## src/rtl/alu_pkg.sv

```systemverilog
// Shared types and defaults for the two-client ALU arbiter.
package alu_pkg;

    localparam int unsigned DATA_W_DEF = 3;
    localparam int unsigned OP_W_DEF   = 2;
    localparam int unsigned RES_W_DEF  = 6;

    typedef enum logic {
        IDLE = 1'b0,
        WAIT = 1'b1
    } state_t;

    localparam logic CLI0 = 1'b0;
    localparam logic CLI1 = 1'b1;

endpackage

```

## src/rtl/rr_arb2.sv

```systemverilog
// Two-way round-robin grant; the previous winner loses a tie.
module rr_arb2
    import alu_pkg::*;
(
    input  logic valid0,
    input  logic valid1,
    input  logic last_grant,
    output logic grant,
    output logic grant_valid
);

    always_comb begin
        grant_valid = valid0 | valid1;
        grant       = CLI0;
        if (valid0 && valid1) begin
            grant = ~last_grant;
        end else if (valid1) begin
            grant = CLI1;
        end
    end

endmodule

```

## src/rtl/alu_arbiter.sv

```systemverilog
// Shares one registered ALU between two clients: round-robin accept,
// hold operands for ALU_LAT edges, then return a one-cycle result pulse.
module alu_arbiter
    import alu_pkg::*;
#(
    parameter int unsigned DATA_W  = DATA_W_DEF,
    parameter int unsigned OP_W    = OP_W_DEF,
    parameter int unsigned RES_W   = RES_W_DEF,
    parameter int unsigned ALU_LAT = 1
) (
    input  logic              clk,
    input  logic              rst,
    input  logic              req0_valid,
    output logic              req0_ready,
    input  logic [DATA_W-1:0] req0_a,
    input  logic [DATA_W-1:0] req0_b,
    input  logic [OP_W-1:0]   req0_op,
    input  logic              req1_valid,
    output logic              req1_ready,
    input  logic [DATA_W-1:0] req1_a,
    input  logic [DATA_W-1:0] req1_b,
    input  logic [OP_W-1:0]   req1_op,
    output logic              rsp_valid,
    output logic              rsp_id,
    output logic [RES_W-1:0]  rsp_res,
    output logic [DATA_W-1:0] alu_portA,
    output logic [DATA_W-1:0] alu_portB,
    output logic [OP_W-1:0]   alu_opcode,
    input  logic [RES_W-1:0]  alu_out,
    output logic              busy
);

    state_t     state, state_next;
    logic       last_grant;
    logic       grant;
    logic       grant_valid;
    logic       accept;
    logic       capture;
    logic [2:0] cnt;

    rr_arb2 u_arb (
        .valid0      (req0_valid),
        .valid1      (req1_valid),
        .last_grant  (last_grant),
        .grant       (grant),
        .grant_valid (grant_valid)
    );

    always_comb begin
        state_next = state;
        req0_ready = 1'b0;
        req1_ready = 1'b0;
        accept     = 1'b0;
        capture    = 1'b0;
        case (state)
            IDLE: begin
                req0_ready = grant_valid && (grant == CLI0) && req0_valid;
                req1_ready = grant_valid && (grant == CLI1) && req1_valid;
                accept     = req0_ready | req1_ready;
                if (accept) begin
                    state_next = WAIT;
                end
            end
            WAIT: begin
                if (cnt == 3'd0) begin
                    capture    = 1'b1;
                    state_next = IDLE;
                end
            end
            default: state_next = IDLE;
        endcase
    end

    always_ff @(posedge clk or negedge rst) begin
        if (!rst) begin
            state <= IDLE;
        end else begin
            state <= state_next;
        end
    end

    // cnt is loaded with ALU_LAT and reaches 0 after ALU_LAT edges, so the
    // capture edge lands ALU_LAT+1 edges after accept.
    always_ff @(posedge clk or negedge rst) begin
        if (!rst) begin
            alu_portA  <= '0;
            alu_portB  <= '0;
            alu_opcode <= '0;
            rsp_valid  <= 1'b0;
            rsp_id     <= 1'b0;
            rsp_res    <= '0;
            busy       <= 1'b0;
            cnt        <= '0;
            last_grant <= CLI1;
        end else begin
            rsp_valid <= capture;
            if (accept) begin
                if (grant == CLI0) begin
                    alu_portA  <= req0_a;
                    alu_portB  <= req0_b;
                    alu_opcode <= req0_op;
                end else begin
                    alu_portA  <= req1_a;
                    alu_portB  <= req1_b;
                    alu_opcode <= req1_op;
                end
                rsp_id     <= grant;
                last_grant <= grant;
                cnt        <= 3'(ALU_LAT);
                busy       <= 1'b1;
            end else if (capture) begin
                rsp_res <= alu_out;
                busy    <= 1'b0;
            end else if (state == WAIT) begin
                cnt <= cnt - 3'd1;
            end
        end
    end

endmodule

```

## config.mk

```make
export PLATFORM = ihp-sg13g2
export DESIGN_NAME = alu_arbiter
export DESIGN_NICKNAME = d
export VERILOG_FILES = /design/src/rtl/alu_pkg.sv /design/src/rtl/rr_arb2.sv /design/src/rtl/alu_arbiter.sv
export SDC_FILE = /design/constraint.sdc
export NUM_CORES = 1
export LEC_CHECK = 0
export ABC_CLOCK_PERIOD_IN_PS = 1650
export BUFFER_PORTS_ARGS = -buffer_cell sg13g2_buf_2
export CELL_PAD_IN_SITES_DETAIL_PLACEMENT = 0
export CELL_PAD_IN_SITES_GLOBAL_PLACEMENT = 2
export CORE_MARGIN = 20
export CORE_UTILIZATION = 33
export CTS_CLUSTER_DIAMETER = 30
export DETAILED_ROUTE_END_ITERATION = 10
export GPL_ROUTABILITY_DRIVEN = 0
export PLACE_DENSITY_LB_ADDON = 0.1
export RECOVER_POWER = 100
export SLEW_MARGIN = 20
export SYNTH_ARGS = -nofsm -noshare
export SYNTH_HDL_FRONTEND = slang
export SYNTH_SLANG_ARGS = --single-unit
```

## constraint.sdc

```tcl
create_clock -name clk -period 1.65 [get_ports clk]
set_input_delay 0.0825 -clock clk [delete_from_list [all_inputs] [get_ports clk]]
set_output_delay 0.0825 -clock clk [all_outputs]
set_load 0.005 [all_outputs]
```

==> results of run 1 <==
==> registers in the layout, summed over array words and instances, names as in the netlist <==
name,count
rsp_res,6
rsp_valid,1
alu_portB,3
busy,1
cnt,3
last_grant,1
state,1
alu_opcode,2
alu_portA,3
rsp_id,1
==> final cells by class <==
cell class / instances / area [um2]
multi-input combinational: 65 / 688
clock buffer: 5 / 72.6
sequential: 22 / 1080
fill: 339 / 3020
clock inverter: 2 / 10.9
timing repair buffer: 52 / 421
inverter: 9 / 49.0
==> power by group through the flow <==
| stage | clock network, mW | logic [mW] | registers, mW |
|---|---|---|---|
| final | 0.235 | 0.502 | 1.13 |
| after global routing | 0.265 | 0.572 | 1.15 |
| after CTS | 0.243 | 0.560 | 1.13 |
| after detailed placement | 0 | 0.556 | 1.14 |
| after global placement | 0 | 0.560 | 1.14 |
| after floorplan | 0 | 0.296 | 1.13 |
==> critical path: stages (launching register included) <==
cell and delay, ns:
dfrbpq_1 0.25, inv_1 0.14, nor3_2 0.31, mux2_1 0.23
==> metrics by stage <==
step           hold slack (ns)  power [mW]
2_1_floorplan            0.180        1.42
3_3_place_gp             0.265        1.70
3_5_place_dp             0.263        1.70
4_1_cts                 0.0534        1.94
5_1_grt                 0.0649        1.99
6_report                0.0595        1.86
==> metal layers <==
metal   GRT usage  share of wire  vias up
Metal1          -              -      480
Metal2      0.106           0.54      382
Metal3     0.0770           0.46        7
Metal4          0         0.0052        0
Metal5          0              0        -
==> worst max path at each step <==
stage | startpoint | endpoint | slack [ns] | cells past startpoint
after floorplan | cnt[0] | rsp_res[0] | 0.78 | 3
after global placement | state | rsp_res[5] | 0.60 | 3
after detailed placement | state | rsp_res[2] | 0.59 | 3
after CTS | state | rsp_res[5] | 0.57 | 3
after global routing | state | rsp_res[5] | 0.49 | 3
final | state | rsp_res[5] | 0.60 | 3
==> kinds of logic after synthesis <==
kind of cell / synth area share
AO/OA/AOI/OAI: 0.157
buffers and inverters: 0.0395
flip-flops: 0.586
multiplexers: 0.0592
AND/OR/NAND/NOR: 0.158
==> cells in the final DEF, fill, tap and decap left out <==
| cell | n |
|---|---|
| nand2b_1 | 1 |
| and2_1 | 8 |
| nand3_1 | 11 |
| or2_2 | 1 |
| dfrbpq_1 | 22 |
| a22oi_1 | 5 |
| nor2_1 | 2 |
| a221oi_1 | 5 |
| a21oi_1 | 2 |
| nand2_1 | 3 |
| buf_2 | 24 |
| nor3_2 | 1 |
| o21ai_1 | 13 |
| inv_1 | 11 |
| mux2_1 | 6 |
| a21o_1 | 2 |
| buf_1 | 28 |
| buf_4 | 5 |
| nor2b_1 | 5 |
==> qor.txt, run 1 <==
Post-CTS Setup Repair Bufs: 0
vias in the first global route: 961
n_diodes: 0
Die Y-Extent: 115 um
core area: 5340 um2
fmax: 954 MHz
Metal2 Routed Length: 2.16 mm
Non-Filler Instances: 155
synth unique cells: 18
count leader, synth: dfrbpq_1
critical path arrival: 1.12 ns
Power Internal: 1.41 mW
Die X-Extent: 115 um
DRT Pass-1 Iters: 4
WL Metal4: 21 um
HPWL Detailed: 3.28 mm
FP Rows: 19
Synth Instances: 99
startpoint of the worst hold path: req0_b[2]
die area: 13100 um2
power per cell area: 804 nW/um2
clock buffer depth: 2
DR WL Metal3: 1.85 mm
Final Hold Vio Count: 0
first-pass GRT wire length: 6.13 mm
Avg Vias per Cell: 5.61
fin. max-slew vios: 0
CP Launch Type: flop
Initial Util: 0.344
Main synth FF type: dfrbpq_1
htree depth: 2
P_sw: 0.451 mW
Max IR drop VDD: 0.00421 V
Commonest cells post-synth: 22 x dfrbpq_1, 13 x o21ai_1, 11 x nand3_1
reg2reg start: state
DR DRC count: 0
Ports: 45
Clk Latency, worst-skew pair: 0.19 ns
pins over their fanout limit: 0
setup_tns: 0 ns
worst endpoint required time: 1.72 ns
fin crit period: 1.05 ns
area leader, netlist: dfrbpq_1
#FFs+latches synth: 22
slew margin rel.: 0.871
post-route cell area: 2320 um2
via count: 869
switch share: 0.242
Worst Setup Path Type: reg -> reg
pin count of the biggest net entering global routing: 9
sequential element share of the synthesized area: 0.586
worst hold path class: in -> reg
area delta synth->final: 26.2%
worst r2r path cells: 3
total gr overflow: 0
cts bufs inserted: 5
dominant cells by area after synthesis: dfrbpq_1 59%, o21ai_1 6.4%, mux2_1 5.9%
post-synth top area share: 0.586
clk sinks: 22
port bufs: 44
CTS tree: built
DRC marker count from the first detailed-route iteration: 33
Final Skew: 0.00883 ns
Leakage: 200 nW
placed inst area: 2270 um2
reg2reg end: rsp_res[5]
Total GRT Usage: 0.0450
Final setup viols: 0
Post-Syn Area: 1840 um2
Hold Path Sink: alu_portB[2]
Tightest Pin Transition: 0.323 ns
Finished Core Util: 0.434
routed wire length: 4.04 mm
share of cells above drive strength 1: 0.200
unrepaired setup endpoints after global routing: no
final worst-path cycle share: 0.635
post-DR wirelength/cell: 26.0 um
result of the run: complete, no violations
Tapcell Cnt: 0
Comb pwr share: 0.269
net count after synthesis: 125
placed cells: 148
Placement Setup Slack: 0.594 ns
synthesis warning total: 1
reg-to-reg slack, setup: 0.60 ns
hold path depth: 3
Max Cap Viol: 0
root buf cell: buf_4
post-cts sizing count: 0
Worst Path Max Fanout: 8
hold_buf cts: 0
Final WS setup: 0.602 ns
Reg power frac: 0.605
initial antenna violation count: 0
post-synthesis average cell area: 18.6 um2
post-route ant nets: 0
clk slew on worst S/H paths: 0.05 ns
CP Capture Type: flop
nets: 181
Clock Power Share: 0.126
(Power assumes the default switching activity.)
==> run 2, diff against run 1 <==
--- a/config.mk
+++ b/config.mk
@@ -5,12 +5,12 @@
 export SDC_FILE = /design/constraint.sdc
 export NUM_CORES = 1
 export LEC_CHECK = 0
-export ABC_CLOCK_PERIOD_IN_PS = 1650
+export ABC_CLOCK_PERIOD_IN_PS = 900
 export BUFFER_PORTS_ARGS = -buffer_cell sg13g2_buf_2
 export CELL_PAD_IN_SITES_DETAIL_PLACEMENT = 0
 export CELL_PAD_IN_SITES_GLOBAL_PLACEMENT = 2
 export CORE_MARGIN = 20
-export CORE_UTILIZATION = 33
+export CORE_UTILIZATION = 28
 export CTS_CLUSTER_DIAMETER = 30
 export DETAILED_ROUTE_END_ITERATION = 10
 export GPL_ROUTABILITY_DRIVEN = 0
==> constraint.sdc (replaced) <==
create_clock -name clk -period 0.9 [get_ports clk]
set_input_delay 0.045 -clock clk [delete_from_list [all_inputs] [get_ports clk]]
set_output_delay 0.045 -clock clk [all_outputs]
set_load 0.005 [all_outputs]
==> qor.txt, run 2 (synthesis gave the netlist of run 1 again) <==
port bufs: 44
Worst Path Max Fanout: 8
final worst-path cycle share: 0.918
pin count of the biggest net entering global routing: 9
first-pass GRT wire length: 6.93 mm
Avg Vias per Cell: 5.54
CTS tree: built
register area: 1080 um2
Ports: 45
CP Capture Type: flop
worst endpoint required time: 0.97 ns
routed wire length: 4.37 mm
share of cells above drive strength 1: 0.247
DR DRC count: 0
Clk Latency, worst-skew pair: 0.19 ns
core area: 6100 um2
setup_tns: 0 ns
unrepaired setup endpoints after global routing: no
Final Hold Vio Count: 0
post-route ant nets: 0
Leakage: 239 nW
Final WS setup: 0.0737 ns
fin. max-slew vios: 0
most frequent cells in the layout: 30 x buf_1, 27 x buf_2, 22 x dfrbpq_1
clock buffer depth: 2
Die Y-Extent: 121 um
DRC marker count from the first detailed-route iteration: 43
max FFs per register: 6
CP Launch Type: flop
Initial Util: 0.301
Fill cells: 415
Final setup viols: 0
Max Cap Viol: 0
via count: 897
clk slew on worst S/H paths: 0.05 ns
post-DR wirelength/cell: 27.0 um
Tapcell Cnt: 0
fmax: 1210 MHz
Largest Register: rsp_res
power per cell area: 1470 nW/um2
Worst Setup Path Type: reg -> reg
pins over their fanout limit: 0
nets: 188
HPWL Detailed: 3.53 mm
cts bufs inserted: 5
Total GRT Usage: 0.0445
die area: 14600 um2
root buf cell: buf_4
initial antenna violation count: 0
Finished Core Util: 0.394
commonest non-fill, non-tap cell in the layout: buf_1
clk sinks: 22
fin crit period: 0.826 ns
multi-input logic area: 702 um2
htree depth: 2
area delta synth->final: 30.8%
Max IR drop VDD: 0.0187 V
Final Skew: 0.00525 ns
critical path arrival: 0.90 ns
worst hold path class: in -> reg
vias in the first global route: 1056
Die X-Extent: 121 um
Placement Setup Slack: 0.0878 ns
DRT Pass-1 Iters: 4
n_diodes: 0
slew margin rel.: 0.903
FP Rows: 20
Tightest Pin Transition: 0.244 ns
total gr overflow: 0
result of the run: complete, no violations
-- run 2: cell count changes in the layout (fill, tap and decap cells not counted), sizes merged --
cell,delta
buf,+7
-- run 2: final cells by class --
type / count / share of cell area
Clock buffer: 5 / 0.0302
Inverter: 9 / 0.0204
Timing Repair Buffer: 59 / 0.205
Clock inverter: 2 / 0.00453
Sequential cell: 22 / 0.448
Multi-Input combinational cell: 65 / 0.292
-- run 2: per-layer routing --
metal   up-vias  track usage  wire length (um)
Metal1      496            -                 -
Metal3        7       0.0726              1880
Metal5        -            0                 0
Metal2      394        0.110              2440
Metal4        0            0                52
-- run 2: path summary, 6_finish.rpt --
check,from,end,slack (ns),depth (start not counted)
max reg2reg,state,rsp_res[4],0.07,4
max in group asynchronous,rst,alu_portB[1],0.49,2
min,req0_b[0],alu_portB[0],0.02,3
min reg2reg,alu_opcode[1],alu_opcode[1],0.30,2
min in group asynchronous,rst,rsp_res[1],0.11,1
max,state,rsp_res[4],0.07,4
-- run 2: metrics by stage --
stage | power, mW | area [um2] | instances | hold WS (ns)
floorplan | 2.61 | 1840 | 99 | 0.142
global placement | 3.18 | 2320 | 153 | 0.222
detailed placement | 3.19 | 2320 | 153 | 0.229
CTS | 3.63 | 2400 | 160 | 0.0194
global route | 3.78 | 2400 | 162 | 0.0198
finish | 3.53 | 2400 | 162 | 0.0246
-- run 2: power by group --
part / internal (mW) / switching (mW)
clock: 0.212 / 0.223
sequential: 1.92 / 0.124
combinational: 0.539 / 0.512
total: 2.67 / 0.858
-- run 2: what timing repair did --
action,CTS,global route
resized for setup,0,6
endpoints found under the setup margin,2,3
setup buffers,0,2
hold buffers,0,0
-- run 2: worst max-delay path, stage by stage (launching register included) --
cell and delay [ns]:
dfrbpq_1 0.19, inv_1 0.10, nor3_2 0.11, buf_4 0.13, mux2_1 0.17
==> run 3, diff against run 2 <==
==> constraint.sdc (replaced) <==
create_clock -name clk -period 0.9 [get_ports clk]
set_input_delay 0.09 -clock clk [delete_from_list [all_inputs] [get_ports clk]]
set_output_delay 0.09 -clock clk [all_outputs]
set_load 0.005 [all_outputs]
==> qor.txt, run 3 (synthesis gave the netlist of run 1 again) <==
via count: 902
Avg Vias per Cell: 5.50
post-route ant nets: 0
CP Launch Type: flop
vias in the first global route: 992
placed cells: 154
share of cells above drive strength 1: 0.238
Leakage: 238 nW
Largest Register: rsp_res
Non-Filler Instances: 164
Final WS setup: 0.0519 ns
most frequent cells in the layout: 32 x buf_1, 26 x buf_2, 22 x dfrbpq_1
Clk Latency, worst-skew pair: 0.18 ns
Fill cells: 405
pin count of the biggest net entering global routing: 9
CP Capture Type: output port
commonest non-fill, non-tap cell in the layout: buf_1
clk sinks: 22
Total GRT Usage: 0.0433
post-route cell area: 2420 um2
Finished Core Util: 0.397
die area: 14600 um2
worst hold path class: in -> reg
Max Cap Viol: 0
hold_buf cts: 0
port bufs: 44
worst endpoint required time: 0.81 ns
initial antenna violation count: 0
Die Y-Extent: 121 um
Tapcell Cnt: 0
routed wire length: 4.45 mm
P_sw: 0.862 mW
Final Skew: 0.00243 ns
DR DRC count: 0
n_diodes: 0
max FFs per register: 6
Tot Pwr: 3.53 mW
clock buffer depth: 2
Worst Path Max Fanout: 7
result of the run: complete, no violations
power per cell area: 1460 nW/um2
Clock Power Share: 0.118
switch share: 0.244
area delta synth->final: 31.6%
Comb pwr share: 0.301
Power Internal: 2.67 mW
fmax: 1180 MHz
first-pass GRT wire length: 6.75 mm
total gr overflow: 0
htree depth: 2
clk slew on worst S/H paths: 0.04 ns
fin crit period: 0.848 ns
Final setup viols: 0
CTS tree: built
Tightest Pin Transition: 0.236 ns
hold_ws: 0.0789 ns
critical path arrival: 0.76 ns
Reg power frac: 0.581
root buf cell: buf_4
post-DR wirelength/cell: 27.1 um
slew margin rel.: 0.906
Initial Util: 0.301
Max IR drop VDD: 0.0109 V
Final Hold Vio Count: 0
pins over their fanout limit: 0
nets: 190
Placement Setup Slack: 0.0743 ns
FP Rows: 20
setup_tns: 0 ns
fin. max-slew vios: 0
DRC marker count from the first detailed-route iteration: 47
placed inst area: 2330 um2
DRT Pass-1 Iters: 4
Die X-Extent: 121 um
HPWL Detailed: 3.56 mm
final worst-path cycle share: 0.942
Ports: 45
core area: 6100 um2
reg-to-reg slack, setup: 0.06 ns
cts bufs inserted: 5
Worst Setup Path Type: reg -> out
## run 3: worst paths after layout
path                               from            to  depth (start not counted)
hold reg to reg            alu_portA[2]  alu_portA[2]                          2
max in group asynchronous           rst  alu_portB[1]                          2
hold / removal                req0_a[2]  alu_portA[2]                          3
setup / recovery                  state    req1_ready                          4
setup reg to reg                  state    rsp_res[2]                          4
min in group asynchronous           rst    rsp_res[4]                          1
## run 3: power groups by stage
stage                     Clock (mW)  Combinational, mW  Sequential (mW)
after floorplan                    0              0.542             2.07
after global placement             0               1.12             2.06
after detailed placement           0               1.12             2.08
after CTS                      0.437               1.15             2.06
final                          0.419               1.06             2.05
after global routing           0.470               1.21             2.09
## run 3: area by class of cell
type / count / area [um2] / area share
multi-input combinational: 65 / 697 / 0.288
inverter: 9 / 49.0 / 0.0203
clock inverter: 2 / 10.9 / 0.00450
clock buffer: 5 / 72.6 / 0.0300
sequential: 22 / 1080 / 0.446
timing repair buffer: 61 / 512 / 0.212
## run 3: repair_timing
action                     4_1_cts  5_1_grt
resized for setup                2        3
setup endpoints to repair        2        5
setup buffers                    0        3
## run 3: critical path, cell delays in order (launching register included)
cell,delay (ns)
dfrbpq_1,0.19
buf_4,0.10
nor2b_2,0.08
and2_2,0.13
buf_2,0.08
## run 3: layer usage
metal	GRT usage	wire (um)	up-vias
Metal1	-	-	496
Metal4	0	60	0
Metal5	0	0	-
Metal3	0.0688	1920	13
Metal2	0.109	2470	393
